--- src/rtl/datapath_processador_if.sv ---
// Bus and control bundle between the control unit (master) and the datapath (slave).
// Define DATAPATH_ZERO_FLAG_EN to add the Zero flag signal.
interface datapath_processador_if #(parameter int DATA_W = 16);
  logic [DATA_W-1:0] DIN;
  logic [7:0]        Rin;
  logic [7:0]        Rout;
  logic              IncrPc;
  logic              IRin;
  logic              ADDRin;
  logic              DOUTin;
  logic              W_D;
  logic              Ain;
  logic              Gin;
  logic              Gout;
  logic              DINout;
  logic [1:0]        Ulaop;
  logic [DATA_W-1:0] Bus;
  logic [DATA_W-1:0] ADDR;
  logic [DATA_W-1:0] DOUT;
  logic              W;
  logic [8:0]        Instrucao;
  logic [DATA_W-1:0] GRout;
`ifdef DATAPATH_ZERO_FLAG_EN
  logic              Zero;
`endif

  modport master (
    output DIN, Rin, Rout, IncrPc, IRin, ADDRin, DOUTin, W_D, Ain, Gin, Gout, DINout, Ulaop,
    input  Bus, ADDR, DOUT, W, Instrucao, GRout
`ifdef DATAPATH_ZERO_FLAG_EN
    , input Zero
`endif
  );

  modport slave (
    input  DIN, Rin, Rout, IncrPc, IRin, ADDRin, DOUTin, W_D, Ain, Gin, Gout, DINout, Ulaop,
    output Bus, ADDR, DOUT, W, Instrucao, GRout
`ifdef DATAPATH_ZERO_FLAG_EN
    , output Zero
`endif
  );
endinterface

--- src/rtl/datapath_processador.sv ---
// Simple processor datapath: R0..R7 (R0 = PC), A, G, IR, ADDR, DOUT, W around a shared bus.
// Optional Zero flag register enabled by the DATAPATH_ZERO_FLAG_EN macro.
module datapath_processador #(
  parameter int DATA_W = 16
) (
  input  logic                   Clock,
  input  logic                   Resetn,
  datapath_processador_if.slave  dp
);

  logic [DATA_W-1:0] r [8];
  logic [DATA_W-1:0] a;
  logic [DATA_W-1:0] g;
  logic [DATA_W-1:0] addr_q;
  logic [DATA_W-1:0] dout_q;
  logic              w_q;
  logic [8:0]        ir;
  logic [DATA_W-1:0] bus;
  logic [DATA_W-1:0] alu;
  logic              found;

  function automatic logic [DATA_W-1:0] alu_op(input logic [DATA_W-1:0] lhs,
                                               input logic [DATA_W-1:0] rhs,
                                               input logic [1:0]        op);
    logic signed [DATA_W-1:0] sl;
    logic signed [DATA_W-1:0] sr;
    sl = lhs;
    sr = rhs;
    case (op)
      2'b00:   return lhs + rhs;
      2'b01:   return lhs - rhs;
      2'b10:   return lhs & rhs;
      default: return (sl < sr) ? DATA_W'(1) : '0;
    endcase
  endfunction

  // Bus source: DIN, then G, then the lowest-indexed enabled register.
  always_comb begin
    bus   = '0;
    found = 1'b0;
    if (dp.DINout) begin
      bus = dp.DIN;
    end else if (dp.Gout) begin
      bus = g;
    end else begin
      for (int i = 0; i < 8; i++) begin
        if (dp.Rout[i] && !found) begin
          bus   = r[i];
          found = 1'b1;
        end
      end
    end
  end

  assign alu = alu_op(a, bus, dp.Ulaop);

  always_ff @(posedge Clock) begin
    if (Resetn) begin
      for (int i = 0; i < 8; i++) r[i] <= '0;
      a      <= '0;
      g      <= '0;
      ir     <= '0;
      addr_q <= '0;
      dout_q <= '0;
      w_q    <= 1'b0;
    end else begin
      for (int i = 0; i < 8; i++) begin
        if (dp.Rin[i]) r[i] <= bus;
      end
      // An explicit PC load takes precedence over the increment.
      if (dp.IncrPc && !dp.Rin[0]) r[0] <= r[0] + DATA_W'(1);
      if (dp.Ain)    a      <= bus;
      if (dp.Gin)    g      <= alu;
      if (dp.IRin)   ir     <= bus[8:0];
      if (dp.ADDRin) addr_q <= bus;
      if (dp.DOUTin) dout_q <= bus;
      w_q <= dp.W_D;
    end
  end

`ifdef DATAPATH_ZERO_FLAG_EN
  logic zero_q;

  always_ff @(posedge Clock) begin
    if (Resetn) begin
      zero_q <= 1'b0;
    end else if (dp.Gin) begin
      zero_q <= (alu == '0);
    end
  end

  assign dp.Zero = zero_q;
`endif

  assign dp.Bus       = bus;
  assign dp.ADDR      = addr_q;
  assign dp.DOUT      = dout_q;
  assign dp.W         = w_q;
  assign dp.Instrucao = ir;
  assign dp.GRout     = g;

endmodule

--- src/flat_wrapper.sv ---
// flat-port wrapper written by rule: the top's interface ports become plain ports
module datapath_processador_flat 
#(
  parameter int DATA_W = 16
)
  (Clock, Resetn, dp_DIN, dp_Rin, dp_Rout, dp_IncrPc, dp_IRin, dp_ADDRin, dp_DOUTin, dp_W_D, dp_Ain, dp_Gin, dp_Gout, dp_DINout, dp_Ulaop, dp_Bus, dp_ADDR, dp_DOUT, dp_W, dp_Instrucao, dp_GRout);
  datapath_processador_if #(.DATA_W(DATA_W)) dp_i ();
  input  logic Clock;
  input  logic Resetn;
  input wire logic [$bits(dp_i.DIN)-1:0] dp_DIN;
  input wire logic [$bits(dp_i.Rin)-1:0] dp_Rin;
  input wire logic [$bits(dp_i.Rout)-1:0] dp_Rout;
  input wire logic [$bits(dp_i.IncrPc)-1:0] dp_IncrPc;
  input wire logic [$bits(dp_i.IRin)-1:0] dp_IRin;
  input wire logic [$bits(dp_i.ADDRin)-1:0] dp_ADDRin;
  input wire logic [$bits(dp_i.DOUTin)-1:0] dp_DOUTin;
  input wire logic [$bits(dp_i.W_D)-1:0] dp_W_D;
  input wire logic [$bits(dp_i.Ain)-1:0] dp_Ain;
  input wire logic [$bits(dp_i.Gin)-1:0] dp_Gin;
  input wire logic [$bits(dp_i.Gout)-1:0] dp_Gout;
  input wire logic [$bits(dp_i.DINout)-1:0] dp_DINout;
  input wire logic [$bits(dp_i.Ulaop)-1:0] dp_Ulaop;
  output wire logic [$bits(dp_i.Bus)-1:0] dp_Bus;
  output wire logic [$bits(dp_i.ADDR)-1:0] dp_ADDR;
  output wire logic [$bits(dp_i.DOUT)-1:0] dp_DOUT;
  output wire logic [$bits(dp_i.W)-1:0] dp_W;
  output wire logic [$bits(dp_i.Instrucao)-1:0] dp_Instrucao;
  output wire logic [$bits(dp_i.GRout)-1:0] dp_GRout;
  assign dp_i.DIN = dp_DIN;
  assign dp_i.Rin = dp_Rin;
  assign dp_i.Rout = dp_Rout;
  assign dp_i.IncrPc = dp_IncrPc;
  assign dp_i.IRin = dp_IRin;
  assign dp_i.ADDRin = dp_ADDRin;
  assign dp_i.DOUTin = dp_DOUTin;
  assign dp_i.W_D = dp_W_D;
  assign dp_i.Ain = dp_Ain;
  assign dp_i.Gin = dp_Gin;
  assign dp_i.Gout = dp_Gout;
  assign dp_i.DINout = dp_DINout;
  assign dp_i.Ulaop = dp_Ulaop;
  assign dp_Bus = dp_i.Bus;
  assign dp_ADDR = dp_i.ADDR;
  assign dp_DOUT = dp_i.DOUT;
  assign dp_W = dp_i.W;
  assign dp_Instrucao = dp_i.Instrucao;
  assign dp_GRout = dp_i.GRout;
  datapath_processador #(.DATA_W(DATA_W)) u_core (.Clock(Clock), .Resetn(Resetn), .dp(dp_i));
endmodule
--- config.mk ---
export PLATFORM = asap7
export DESIGN_NAME = datapath_processador_flat
export DESIGN_NICKNAME = d
export VERILOG_FILES = /design/src/rtl/datapath_processador_if.sv /design/src/rtl/datapath_processador.sv /design/src/flat_wrapper.sv
export SDC_FILE = /design/constraint.sdc
export NUM_CORES = 1
export LEC_CHECK = 0
export ABC_AREA = 1
export BUFFER_PORTS_ARGS = -buffer_cell BUFx3_ASAP7_75t_R
export CELL_PAD_IN_SITES_DETAIL_PLACEMENT = 1
export CELL_PAD_IN_SITES_GLOBAL_PLACEMENT = 2
export CORE_MARGIN = 1
export CORE_UTILIZATION = 40
export CORNER = BC
export CTS_BUF_LIST = BUFx8_ASAP7_75t_R
export CTS_CLUSTER_DIAMETER = 15
export DETAILED_ROUTE_END_ITERATION = 7
export MAX_ROUTING_LAYER = M5
export PLACE_DENSITY = 0.87
export SLEW_MARGIN = 25
export SYNTH_ARGS = -nofsm -noshare
export SYNTH_HDL_FRONTEND = slang
export SYNTH_SLANG_ARGS = --single-unit
export TNS_END_PERCENT = 100
--- constraint.sdc ---
# times in ps, capacitances in fF
create_clock -name Clock -period 510 [get_ports Clock]
set_input_delay 0 -clock Clock [delete_from_list [all_inputs] [get_ports Clock]]
set_output_delay 0 -clock Clock [all_outputs]
set_load 5 [all_outputs]
### After elaboration in Yosys (flattened, before gate mapping)

Memory sizes are Yosys's and may differ from the RTL's.
Cells that the tools add are included.

* add/subtract/negate cells: 3
* magnitude comparators: 1
* equality and inequality tests: 2
* mux-type cells: 71
* bitwise operators: 10
* reduce and logical (&&, ||, !) cells: 17

Operators with widths (count)
* $mux 16: 19
* $mux 1: 51
* $pmux 16 s3: 1
* $add 16x1->16 const B: 1
* $add 16x16->16: 1
* $and 16x16->16: 1
* $lt 16x16->1: 1
* $sub 16x16->16: 1
* $or 1x1->1: 9
* $logic_and 1x1->1: 8
* $logic_not 1->1: 8
* $eq 2x1->1 const B: 1
* $eq 2x2->1 const B: 1
* $logic_not 2->1: 1

* flip-flop bits (word level): 74
* bits in writable memories: 128
* bits of input ports: 45
* output and inout bits: 74
* memories: 1

Memories
* u_core.r: depth 8, width 16, read ports 8, clocked after memory_dff 0, write ports 8, RTL line datapath_processador.sv:11 `logic [DATA_W-1:0] r [8];`

### Logic depth before layout (Yosys ltp)

Gate-level depths: netlist of run 1.

* word-level depth: 41
* depth in mapped cells: 24

### Least setup slack after synthesis of run 1

Ideal clock, no wire load.

* path type: in2reg
* from: input port dp_Rout[3]
* to: register u_core.g[10] (netlist: u_core.dp.GRout[10])
* data arrival time: 374.0 ps
* setup slack: 120.7 ps
* cell stages on the path: 23
* cells stage by stage: BUFx3 -> INVx1 -> NAND3x2 -> NOR2x2 -> NAND2x2 -> BUFx12f -> NOR2x1 -> NOR2x1 -> NAND2x1 -> OAI21x1 -> AND2x2 -> INVx1 -> BUFx2 -> FAx1 -> INVx1 -> AOI21x1 -> INVx1 -> AOI21x1 -> OAI21x1 -> AOI21x1 -> OR2x2 -> AOI21x1 -> AOI21x1

* cells in the longest elaborated chain, start to end: 26
* elaborated cells between the ends (all ways): 32
* those cells by class: 2 x add/sub; 20 x mux; 1 x bitwise; 9 x reduce/logical

RTL lines
* start, declared: RTL line flat_wrapper.sv:12 `input wire logic [$bits(dp_i.Rout)-1:0] dp_Rout;`
* $logic_and 1x1->1 *: RTL line datapath_processador.sv:47 `if (dp.Rout[i] && !found) begin`
* $mux 1: RTL line datapath_processador.sv:47
* $mux 1: RTL line datapath_processador.sv:43 `end else if (dp.Gout) begin`
* $mux 1: RTL line datapath_processador.sv:41 `if (dp.DINout) begin`
* $logic_not 1->1: RTL line datapath_processador.sv:47
* $logic_and 1x1->1: RTL line datapath_processador.sv:47
* $mux 1: RTL line datapath_processador.sv:47
* $mux 1: RTL line datapath_processador.sv:43
* [... 11 more ...]
* $logic_not 1->1: RTL line datapath_processador.sv:47
* $logic_and 1x1->1: RTL line datapath_processador.sv:47
* $mux 16 *: RTL line datapath_processador.sv:47
* $mux 16 *: RTL line datapath_processador.sv:43
* $mux 16 *: RTL line datapath_processador.sv:41
* net dp_Bus[1]: RTL line flat_wrapper.sv:23 `output wire logic [$bits(dp_i.Bus)-1:0] dp_Bus;`
* $sub 16x16->16 / $add 16x16->16 (equally long branches): RTL line datapath_processador.sv:31, datapath_processador.sv:30
* $pmux 16 s3 *: RTL line datapath_processador.sv:29 `case (op)`
* end signal, assigned: RTL line datapath_processador.sv:73 `if (dp.Gin) g <= alu;`
* end, declared: RTL line datapath_processador.sv:13 `logic [DATA_W-1:0] g;`

Mark *: on every way through the listed nets, which the timed path passes. The rest lies on a longest branch. The select of a mux whose other input is x is not followed.
A chain may end at the register's enable or synchronous reset.

### Final worst setup path of run 1

* from: input port dp_Rout[2]
* to: register u_core.g[14] (netlist: u_core.dp.GRout[14])

* cells in the longest elaborated chain, start to end: 31
* elaborated cells between the ends (all ways): 38
* those cells by class: 2 x add/sub; 24 x mux; 1 x bitwise; 11 x reduce/logical

RTL lines
* $logic_and 1x1->1 *: RTL line datapath_processador.sv:47
* $mux 1: RTL line datapath_processador.sv:47
* $mux 1: RTL line datapath_processador.sv:43
* $mux 1: RTL line datapath_processador.sv:41
* $logic_not 1->1: RTL line datapath_processador.sv:47
* $logic_and 1x1->1: RTL line datapath_processador.sv:47
* $mux 1: RTL line datapath_processador.sv:47
* $mux 1: RTL line datapath_processador.sv:43
* [... 15 more ...]
* $mux 1: RTL line datapath_processador.sv:41
* $logic_not 1->1: RTL line datapath_processador.sv:47
* $logic_and 1x1->1: RTL line datapath_processador.sv:47
* $mux 16 *: RTL line datapath_processador.sv:47
* $mux 16 *: RTL line datapath_processador.sv:43
* $mux 16 *: RTL line datapath_processador.sv:41
* $sub 16x16->16, or another cell as far along: RTL line datapath_processador.sv:31 `2'b01: return lhs - rhs;`
* $pmux 16 s3 *: RTL line datapath_processador.sv:29

Mark *: on every way between the ends. The rest lies on a longest branch, timed or not. The select of a mux whose other input is x is not followed.

==> results.py, run 1 <==
metrics = {
    "critical_path": {
        "r2r-start": "u_core.r[0][1]$_DFFE_PP_",
        "slowest_stage": "NAND2x2",
        "end_kind": "flop",
        "crit_chain": "BUFx3 > INVx1 > NAND3x2 > NOR2x2 > NAND2x2 > NOR2x1 > NOR2x1 > NAND2x1 > OAI21x1 > AND2x2 > INVx1 > FAx1 > INVx1 > AOI21x1 > INVx1 > AOI21x1 > OAI21x1 > NAND2x1 > AOI21x1 > OAI21x1 > BUFx2 > AOI21x1 > BUFx2",
        "rrSetupSlack_ps": 153,
        "critical_path_class": "in -> reg",
        "critPathMaxFanout": 19,
        "worstReg2RegEnd": "u_core.dp.GRout[14]$_SDFFE_PP0P_",
        "r2r_cells": 22,
        "cp.required_ps": 569,
        "arrival_ps": 423,
        "cp_slowest_stage_delay_ps": 42,
        "crit_path_start_kind": "input port",
    },
    "floorplanning": {
        "die-height_um": 24.0,
        "dieArea_um2": 575,
        "initial_utilization_pct": 40.3,
        "coreArea_um2": 479,
        "fp.dieW_um": 24.0,
        "placementRows": 81,
        "io_pins": 119,
    },
    "yosys": {
        "async_flop_share_pct": 0,
        "syn_area_um2": 193,
        "synth-seq-cells": 202,
        "synthFlopType": "DFFHQNx1",
        "synthAdderAreaFrac_pct": 0.415,
        "synth_largest_area_cell": "DFFHQNx1",
        "avgSynthCellArea_um2": 0.116,
        "synthCells": 1662,
        "ys_seq_area_share_pct": 30.5,
        "yosys-top-cells-area": "DFFHQNx1 31%, AOI21x1 8.9%, NAND2x1 7.4%, OA21x2 7.2%, NOR2x1 7.2%",
        "synthSimpleGateAreaFrac_pct": 24.2,
        "yosys_warnings": 1,
        "synth_compound_area_share_pct": 33.7,
        "syn_nets": 1709,
        "synth_comb_area_leader": "compound AO/OA/AOI/OAI gates",
        "ys_types": 36,
        "synth_top_area_share_pct": 30.5,
        "synth_xor_xnor_area_share_pct": 0.665,
    },
    "routing": {
        "postRouteWirelength_mm": 5.06,
        "first_iter_violations": 185,
        "vias": 14800,
        "first_pass_iters": 4,
        "drc": 0,
        "wire_per_inst_um": 2.49,
        "via_per_inst": 7.30,
        "antenna_left": 0,
    },
    "clock_network": {
        "cts_buffer_depth": 3,
        "cts_buffers": 26,
        "cts_max_level": 1,
        "cts_sinks": 202,
        "cts_tree": "built",
        "clkSlewWorstSetupHoldPaths_ps": 12,
        "clock_latency_ps": 66,
        "cts_root_buf": "BUFx8",
    },
    "status": {
        "status": "completed",
    },
    "final_layout": {
        "fin_area_um2": 218,
        "drive_gt1_share_pct": 27.2,
        "mostFrequentLayoutCell": "INVx1",
        "antennaDiodeCount": 0,
        "final_core_util_pct": 45.5,
        "fill_cells": 3269,
        "syn_to_final_growth_pct": 12.9,
        "nets": 1898,
        "mostFrequentLayoutCells": "321 x INVx1, 202 x DFFHQNx1, 163 x NAND2x1",
    },
    "global_routing": {
        "use_m2_pct": 24.6,
        "grt_max_degree": 57,
        "grtUsagem3_pct": 22.1,
        "track_usage_pct": 13.6,
        "grt_pass1_wl_mm": 7.74,
        "grt-ovfl-total": 0,
        "grt_pass1_vias": 14200,
        "grtUsagem4_pct": 2.10,
        "grt.busiest_layer": "M2",
    },
    "run": {
        "maxCapViolCount": 0,
    },
    "sta": {
        "fmax_mhz": 2750,
        "timing.final.crit_share_pct": 71.4,
        "rsz0062_at_grt": "false",
        "timing.slew.headroom_pct": 40.5,
        "slew_viol_final": 0,
        "finalSetupTns_ps": 0,
        "fin_skew_ps": 4.92,
        "hold_viol": 0,
        "whs_ps": 3.27,
        "setup_viol": 0,
        "fin_crit_ps": 364,
        "worstMarginPinSlew_ps": 191,
    },
    "place": {
        "dpl_cell_area_um2": 203,
        "io_buffers": 118,
        "gp_congestion": 0.647,
        "hpwl_mm": 3.82,
    },
    "hold_path": {
        "hp-start": "dp_Rin[4]",
        "min_path_type": "in -> reg",
        "whs_endpoint": "u_core.r[1][2]$_SDFFCE_PN0P_",
        "whs_path_depth": 5,
    },
    "pwr": {
        "cellPowerDensity_nw_per_um2": 7880,
        "ir_worst_vdd_mv": 3.14,
        "p_total_mw": 1.72,
        "p_leak_nw": 127,
    },
}
[worst max path at each step]
stage,start,to,slack (ps),cells after the start
final,dp_Rout[2],u_core.dp.GRout[14]$_SDFFE_PP0P_,146,23
after global routing,dp_Rout[2],u_core.dp.GRout[14]$_SDFFE_PP0P_,132,23
after CTS,dp_Rout[2],u_core.dp.GRout[14]$_SDFFE_PP0P_,151,23
after detailed placement,dp_Rout[2],u_core.dp.GRout[10]$_SDFFE_PP0P_,95,21
after global placement,dp_Rout[2],u_core.dp.GRout[10]$_SDFFE_PP0P_,97,21
after floorplan,dp_Rout[3],u_core.dp.GRout[10]$_SDFFE_PP0P_,121,23
[per-layer routing]
metal,part of all wire [%],wire length (µm)
M2,40,2040
M3,50,2520
M4,7.4,372
M5,2.5,125
M6,0,0
M7,0,0
[critical path, delay by kind of cell]
kind	cells	cell delay [ps]
AO/OA/AOI/OAI	7	90
adder cells (fa/ha/maj)	1	24
buffers and inverters	7	130
AND/OR/NAND/NOR	8	168
[state kept, by name, summed over array words and instances (netlist names)]
signal and cells:
u_core.dp.DOUT 16, u_core.a 16, u_core.dp.ADDR 16, u_core.dp.Instrucao 9, u_core.dp.GRout 16, u_core.dp.W 1
u_core.r 128
[cell type report]
| type | instances | area, µm² | area share, % |
|---|---|---|---|
| repair buffers | 240 | 19.4 | 8.90 |
| well taps | 162 | 4.72 | 2.17 |
| clock buffers | 33 | 5.77 | 2.65 |
| flip-flops and latches | 202 | 58.9 | 27.0 |
| multi-input cells | 1061 | 114 | 52.3 |
| inverters | 320 | 14.1 | 6.45 |
| clock inverters | 15 | 1.17 | 0.535 |
[metrics by stage]
step | std cells | worst slack (ps)
5_1_grt | 2033 | 132
6_report | 2033 | 146
4_1_cts | 2033 | 151
3_5_place_dp | 1872 | 94.7
3_3_place_gp | 1872 | 97.3
2_1_floorplan | 1662 | 121
[cells by family (layout without fill, tap and decap cells)]
kind of cell,after synthesis,count (layout)
AO/OA/AOI/OAI,584,584
AND/OR/NAND/NOR,464,464
buffers and inverters,399,608
flip-flops,202,202
XOR/XNOR,8,8
adder cells (fa/ha/maj),5,5
[power breakdown]
part | internal [mW] | switching, mW
Combinational | 0.185 | 0.309
Clock | 0.302 | 0.244
Sequential | 0.650 | 0.0284
Total | 1.14 | 0.581
[synth_stat cells (2+ instances only)]
master,instances
AO32x1,14
BUFx2,70
NAND2x2,12
OAI21x1,95
FAx1,2
OA21x2,137
AOI211x1,5
AND3x1,7
OR2x2,4
INVx1,316
NAND2x1,163
AND4x1,4
AO21x1,97
INVx2,4
AND2x2,41
OR4x1,10
NAND3x2,5
XOR2x2,8
NOR2x2,7
AOI221x1,3
MAJx2,3
NOR2x1,159
AOI21x1,147
BUFx3,7
OA211x2,2
NOR3x1,4
AO22x1,81
NAND3x1,46
DFFHQNx1,202
[repair_timing]
item | CTS | global route
hold buffers | 113 | 0
resized for setup | 0 | 0
setup buffers | 0 | 0
endpoints found under the hold margin | 197 | 0
(Power assumes the default switching activity.)
==> run 2: changes to the inputs <==
--- a/config.mk
+++ b/config.mk
@@ -10,13 +10,13 @@
 export CELL_PAD_IN_SITES_DETAIL_PLACEMENT = 1
 export CELL_PAD_IN_SITES_GLOBAL_PLACEMENT = 2
 export CORE_MARGIN = 1
-export CORE_UTILIZATION = 40
+export CORE_UTILIZATION = 36
 export CORNER = BC
 export CTS_BUF_LIST = BUFx8_ASAP7_75t_R
 export CTS_CLUSTER_DIAMETER = 15
 export DETAILED_ROUTE_END_ITERATION = 7
 export MAX_ROUTING_LAYER = M5
-export PLACE_DENSITY = 0.87
+export PLACE_DENSITY = 0.83
 export SLEW_MARGIN = 25
 export SYNTH_ARGS = -nofsm -noshare
 export SYNTH_HDL_FRONTEND = slang
==> constraint.sdc (replaced) <==
# times in ps, capacitances in fF
create_clock -name Clock -period 325 [get_ports Clock]
set_input_delay 0 -clock Clock [delete_from_list [all_inputs] [get_ports Clock]]
set_output_delay 0 -clock Clock [all_outputs]
set_load 5 [all_outputs]
==> results.py, run 2 (synthesized netlist as in run 1, its figures left out) <==
metrics = {
    "clock_network": {
        "cts_sinks": 202,
        "cts_max_level": 1,
        "cts_buffer_depth": 3,
        "cts_tree": "built",
        "cts_buffers": 26,
        "clkSlewWorstSetupHoldPaths_ps": 12,
        "clock_latency_ps": 66,
        "cts_root_buf": "BUFx8",
    },
    "final_layout": {
        "nets": 1967,
        "mostFrequentLayoutCell": "INVx1",
        "syn_to_final_growth_pct": 16.7,
        "drive_gt1_share_pct": 30.2,
        "mostFrequentLayoutCells": "312 x INVx1, 202 x DFFHQNx1, 190 x BUFx3",
        "antennaDiodeCount": 0,
        "largest_reg_flops": 128,
        "regMostFlops": "u_core.r",
        "fill_cells": 3515,
        "seq_area_um2": 58.9,
        "multi_input_area_um2": 114,
    },
    "pwr": {
        "p_int_mw": 1.80,
        "ir_worst_vdd_mv": 3.78,
        "p_sw_mw": 0.926,
        "p_sw_share_pct": 34.0,
        "p_comb_share_pct": 29.8,
        "p_clk_share_pct": 31.2,
        "cellPowerDensity_nw_per_um2": 12100,
        "p_total_mw": 2.73,
        "p_leak_nw": 135,
        "pwr-share-seq_pct": 39.0,
    },
    "global_routing": {
        "grt_pass1_vias": 14600,
        "grt_pass1_wl_mm": 7.97,
        "grt-ovfl-total": 0,
        "track_usage_pct": 12.8,
        "grt_max_degree": 37,
    },
    "critical_path": {
        "r2r_cells": 21,
        "cp.required_ps": 378,
        "critPathMaxFanout": 3,
        "r2r-start": "u_core.r[0][1]$_DFFE_PP_",
        "critical_path_class": "reg -> reg",
        "worstReg2RegEnd": "u_core.dp.GRout[14]$_SDFFE_PP0P_",
        "rrSetupSlack_ps": 16,
        "crit_path_start_kind": "flop",
        "end_kind": "flop",
        "arrival_ps": 362,
    },
    "status": {
        "status": "completed",
    },
    "routing": {
        "via_per_inst": 7.12,
        "wire_per_inst_um": 2.47,
        "vias": 15000,
        "antenna_left": 0,
        "postRouteWirelength_mm": 5.20,
        "routed-wl-m3_mm": 2.60,
        "drc": 0,
        "wl_m4_um": 314,
        "maxUsedRoutingLayer": "M5",
        "first_iter_violations": 152,
        "first_pass_iters": 3,
        "wl_m2_mm": 2.16,
    },
    "hold_path": {
        "hp-start": "dp_Ulaop[0]",
        "min_path_type": "in -> reg",
        "whs_path_depth": 6,
        "whs_endpoint": "u_core.dp.GRout[7]$_SDFFE_PP0P_",
    },
    "place": {
        "io_buffers": 118,
        "pre_cts_slack_ps": -7.96,
        "gp_congestion": 0.623,
        "hpwl_mm": 4.02,
    },
    "floorplanning": {
        "placementRows": 85,
        "coreArea_um2": 530,
        "die-height_um": 25.2,
        "initial_utilization_pct": 36.4,
        "dieArea_um2": 633,
        "io_pins": 119,
        "fp.dieW_um": 25.2,
    },
    "sta": {
        "setup_viol": 0,
        "fin_crit_ps": 309,
        "timing.slew.headroom_pct": 43.5,
        "timing.final.crit_share_pct": 95.0,
        "worst_slack_ps": 16.1,
        "worstMarginPinSlew_ps": 181,
        "fmax_mhz": 3240,
        "hold_viol": 0,
        "slew_viol_final": 0,
        "fin_skew_ps": 5.60,
        "rsz0062_at_grt": "true",
    },
    "run": {
        "maxCapViolCount": 0,
    },
}
## run 2: cell count changes in the layout (fill, tap and decap cells not counted), moves of 6 or more
cell,delta
INVx2,+8
BUFx3,+64
INVx1,-9
BUFx6f,+10
BUFx2,-6
## run 2: per-layer routing
layer | GRT usage (%) | vias up
M6 | - | 0
M7 | - | -
M5 | 1.54 | 0
M2 | 23.1 | 8403
M4 | 1.62 | 115
M3 | 21.0 | 583
M1 | - | 5917
## run 2: worst max path at each step
stage	endpoint	depth (start not counted)	start	slack (ps)
final	u_core.dp.GRout[14]$_SDFFE_PP0P_	21	u_core.r[0][1]$_DFFE_PP_	16
after global routing	u_core.dp.GRout[14]$_SDFFE_PP0P_	21	u_core.r[0][1]$_DFFE_PP_	-0.07
after CTS	u_core.dp.GRout[6]$_SDFFE_PP0P_	20	u_core.r[0][1]$_DFFE_PP_	13
after detailed placement	u_core.dp.GRout[13]$_SDFFE_PP0P_	20	dp_Rout[1]	-8
after global placement	u_core.dp.GRout[15]$_SDFFE_PP0P_	20	dp_Rout[1]	-2
after floorplan	u_core.dp.GRout[10]$_SDFFE_PP0P_	23	dp_Rout[0]	-42
## run 2: worst max-delay path, cell delays in order, from the launching register on
cell and delay [ps]:
DFFHQNx1 42, NOR2x1 12, AOI21x1 9, NAND2x1 12, NOR2x1 11, NAND2x1 10
NOR2x1 12, NAND2x1 13, OAI21x1 10, AND2x2 19, INVx2 9, FAx1 16
INVx1 15, AOI21x1 11, INVx1 10, AOI21x1 9, OAI21x1 19, BUFx6f 17
NAND2x1 7, AOI21x1 10, OAI21x1 9, AOI21x1 11
## run 2: per-stage QoR
step | TNS (ps) | hold slack (ps) | instances | cell area, µm² | util, %
after global routing | -0.0669 | 1.53 | 2108 | 225 | 42.5
after global placement | -2.60 | 11.9 | 1954 | 211 | 39.7
after CTS | 0 | 0.218 | 2107 | 225 | 42.4
final | 0 | 3.23 | 2108 | 225 | 42.5
after detailed placement | -38.6 | 12.3 | 1954 | 211 | 39.7
after floorplan | -197 | -4.15 | 1662 | 193 | -
## run 2: timing repair
item                                   in CTS  in global routing
pin swaps                                   0                  1
gates resized for setup                     1                  1
setup endpoints to repair                   1                  3
endpoints found under the hold margin     200                  0
setup buffers                               0                  1
hold buffers                              107                  0
## run 2: layout make-up
cell class	count	share of cell area, %
clock inverter	14	0.531
clock buffer	32	2.48
inverter	320	6.27
multi-input combinational	1061	50.6
timing repair buffer	309	11.7
tap	170	2.20
sequential	202	26.1
## run 2: power by group through the flow
stage | sequential (mW) | clock [mW] | combinational, mW
4_1_cts | 1.06 | 0.857 | 0.815
5_1_grt | 1.07 | 0.890 | 0.851
3_3_place_gp | 1.09 | 0 | 0.775
2_1_floorplan | 1.09 | 0 | 0.610
6_report | 1.06 | 0.850 | 0.812
3_5_place_dp | 1.09 | 0 | 0.782
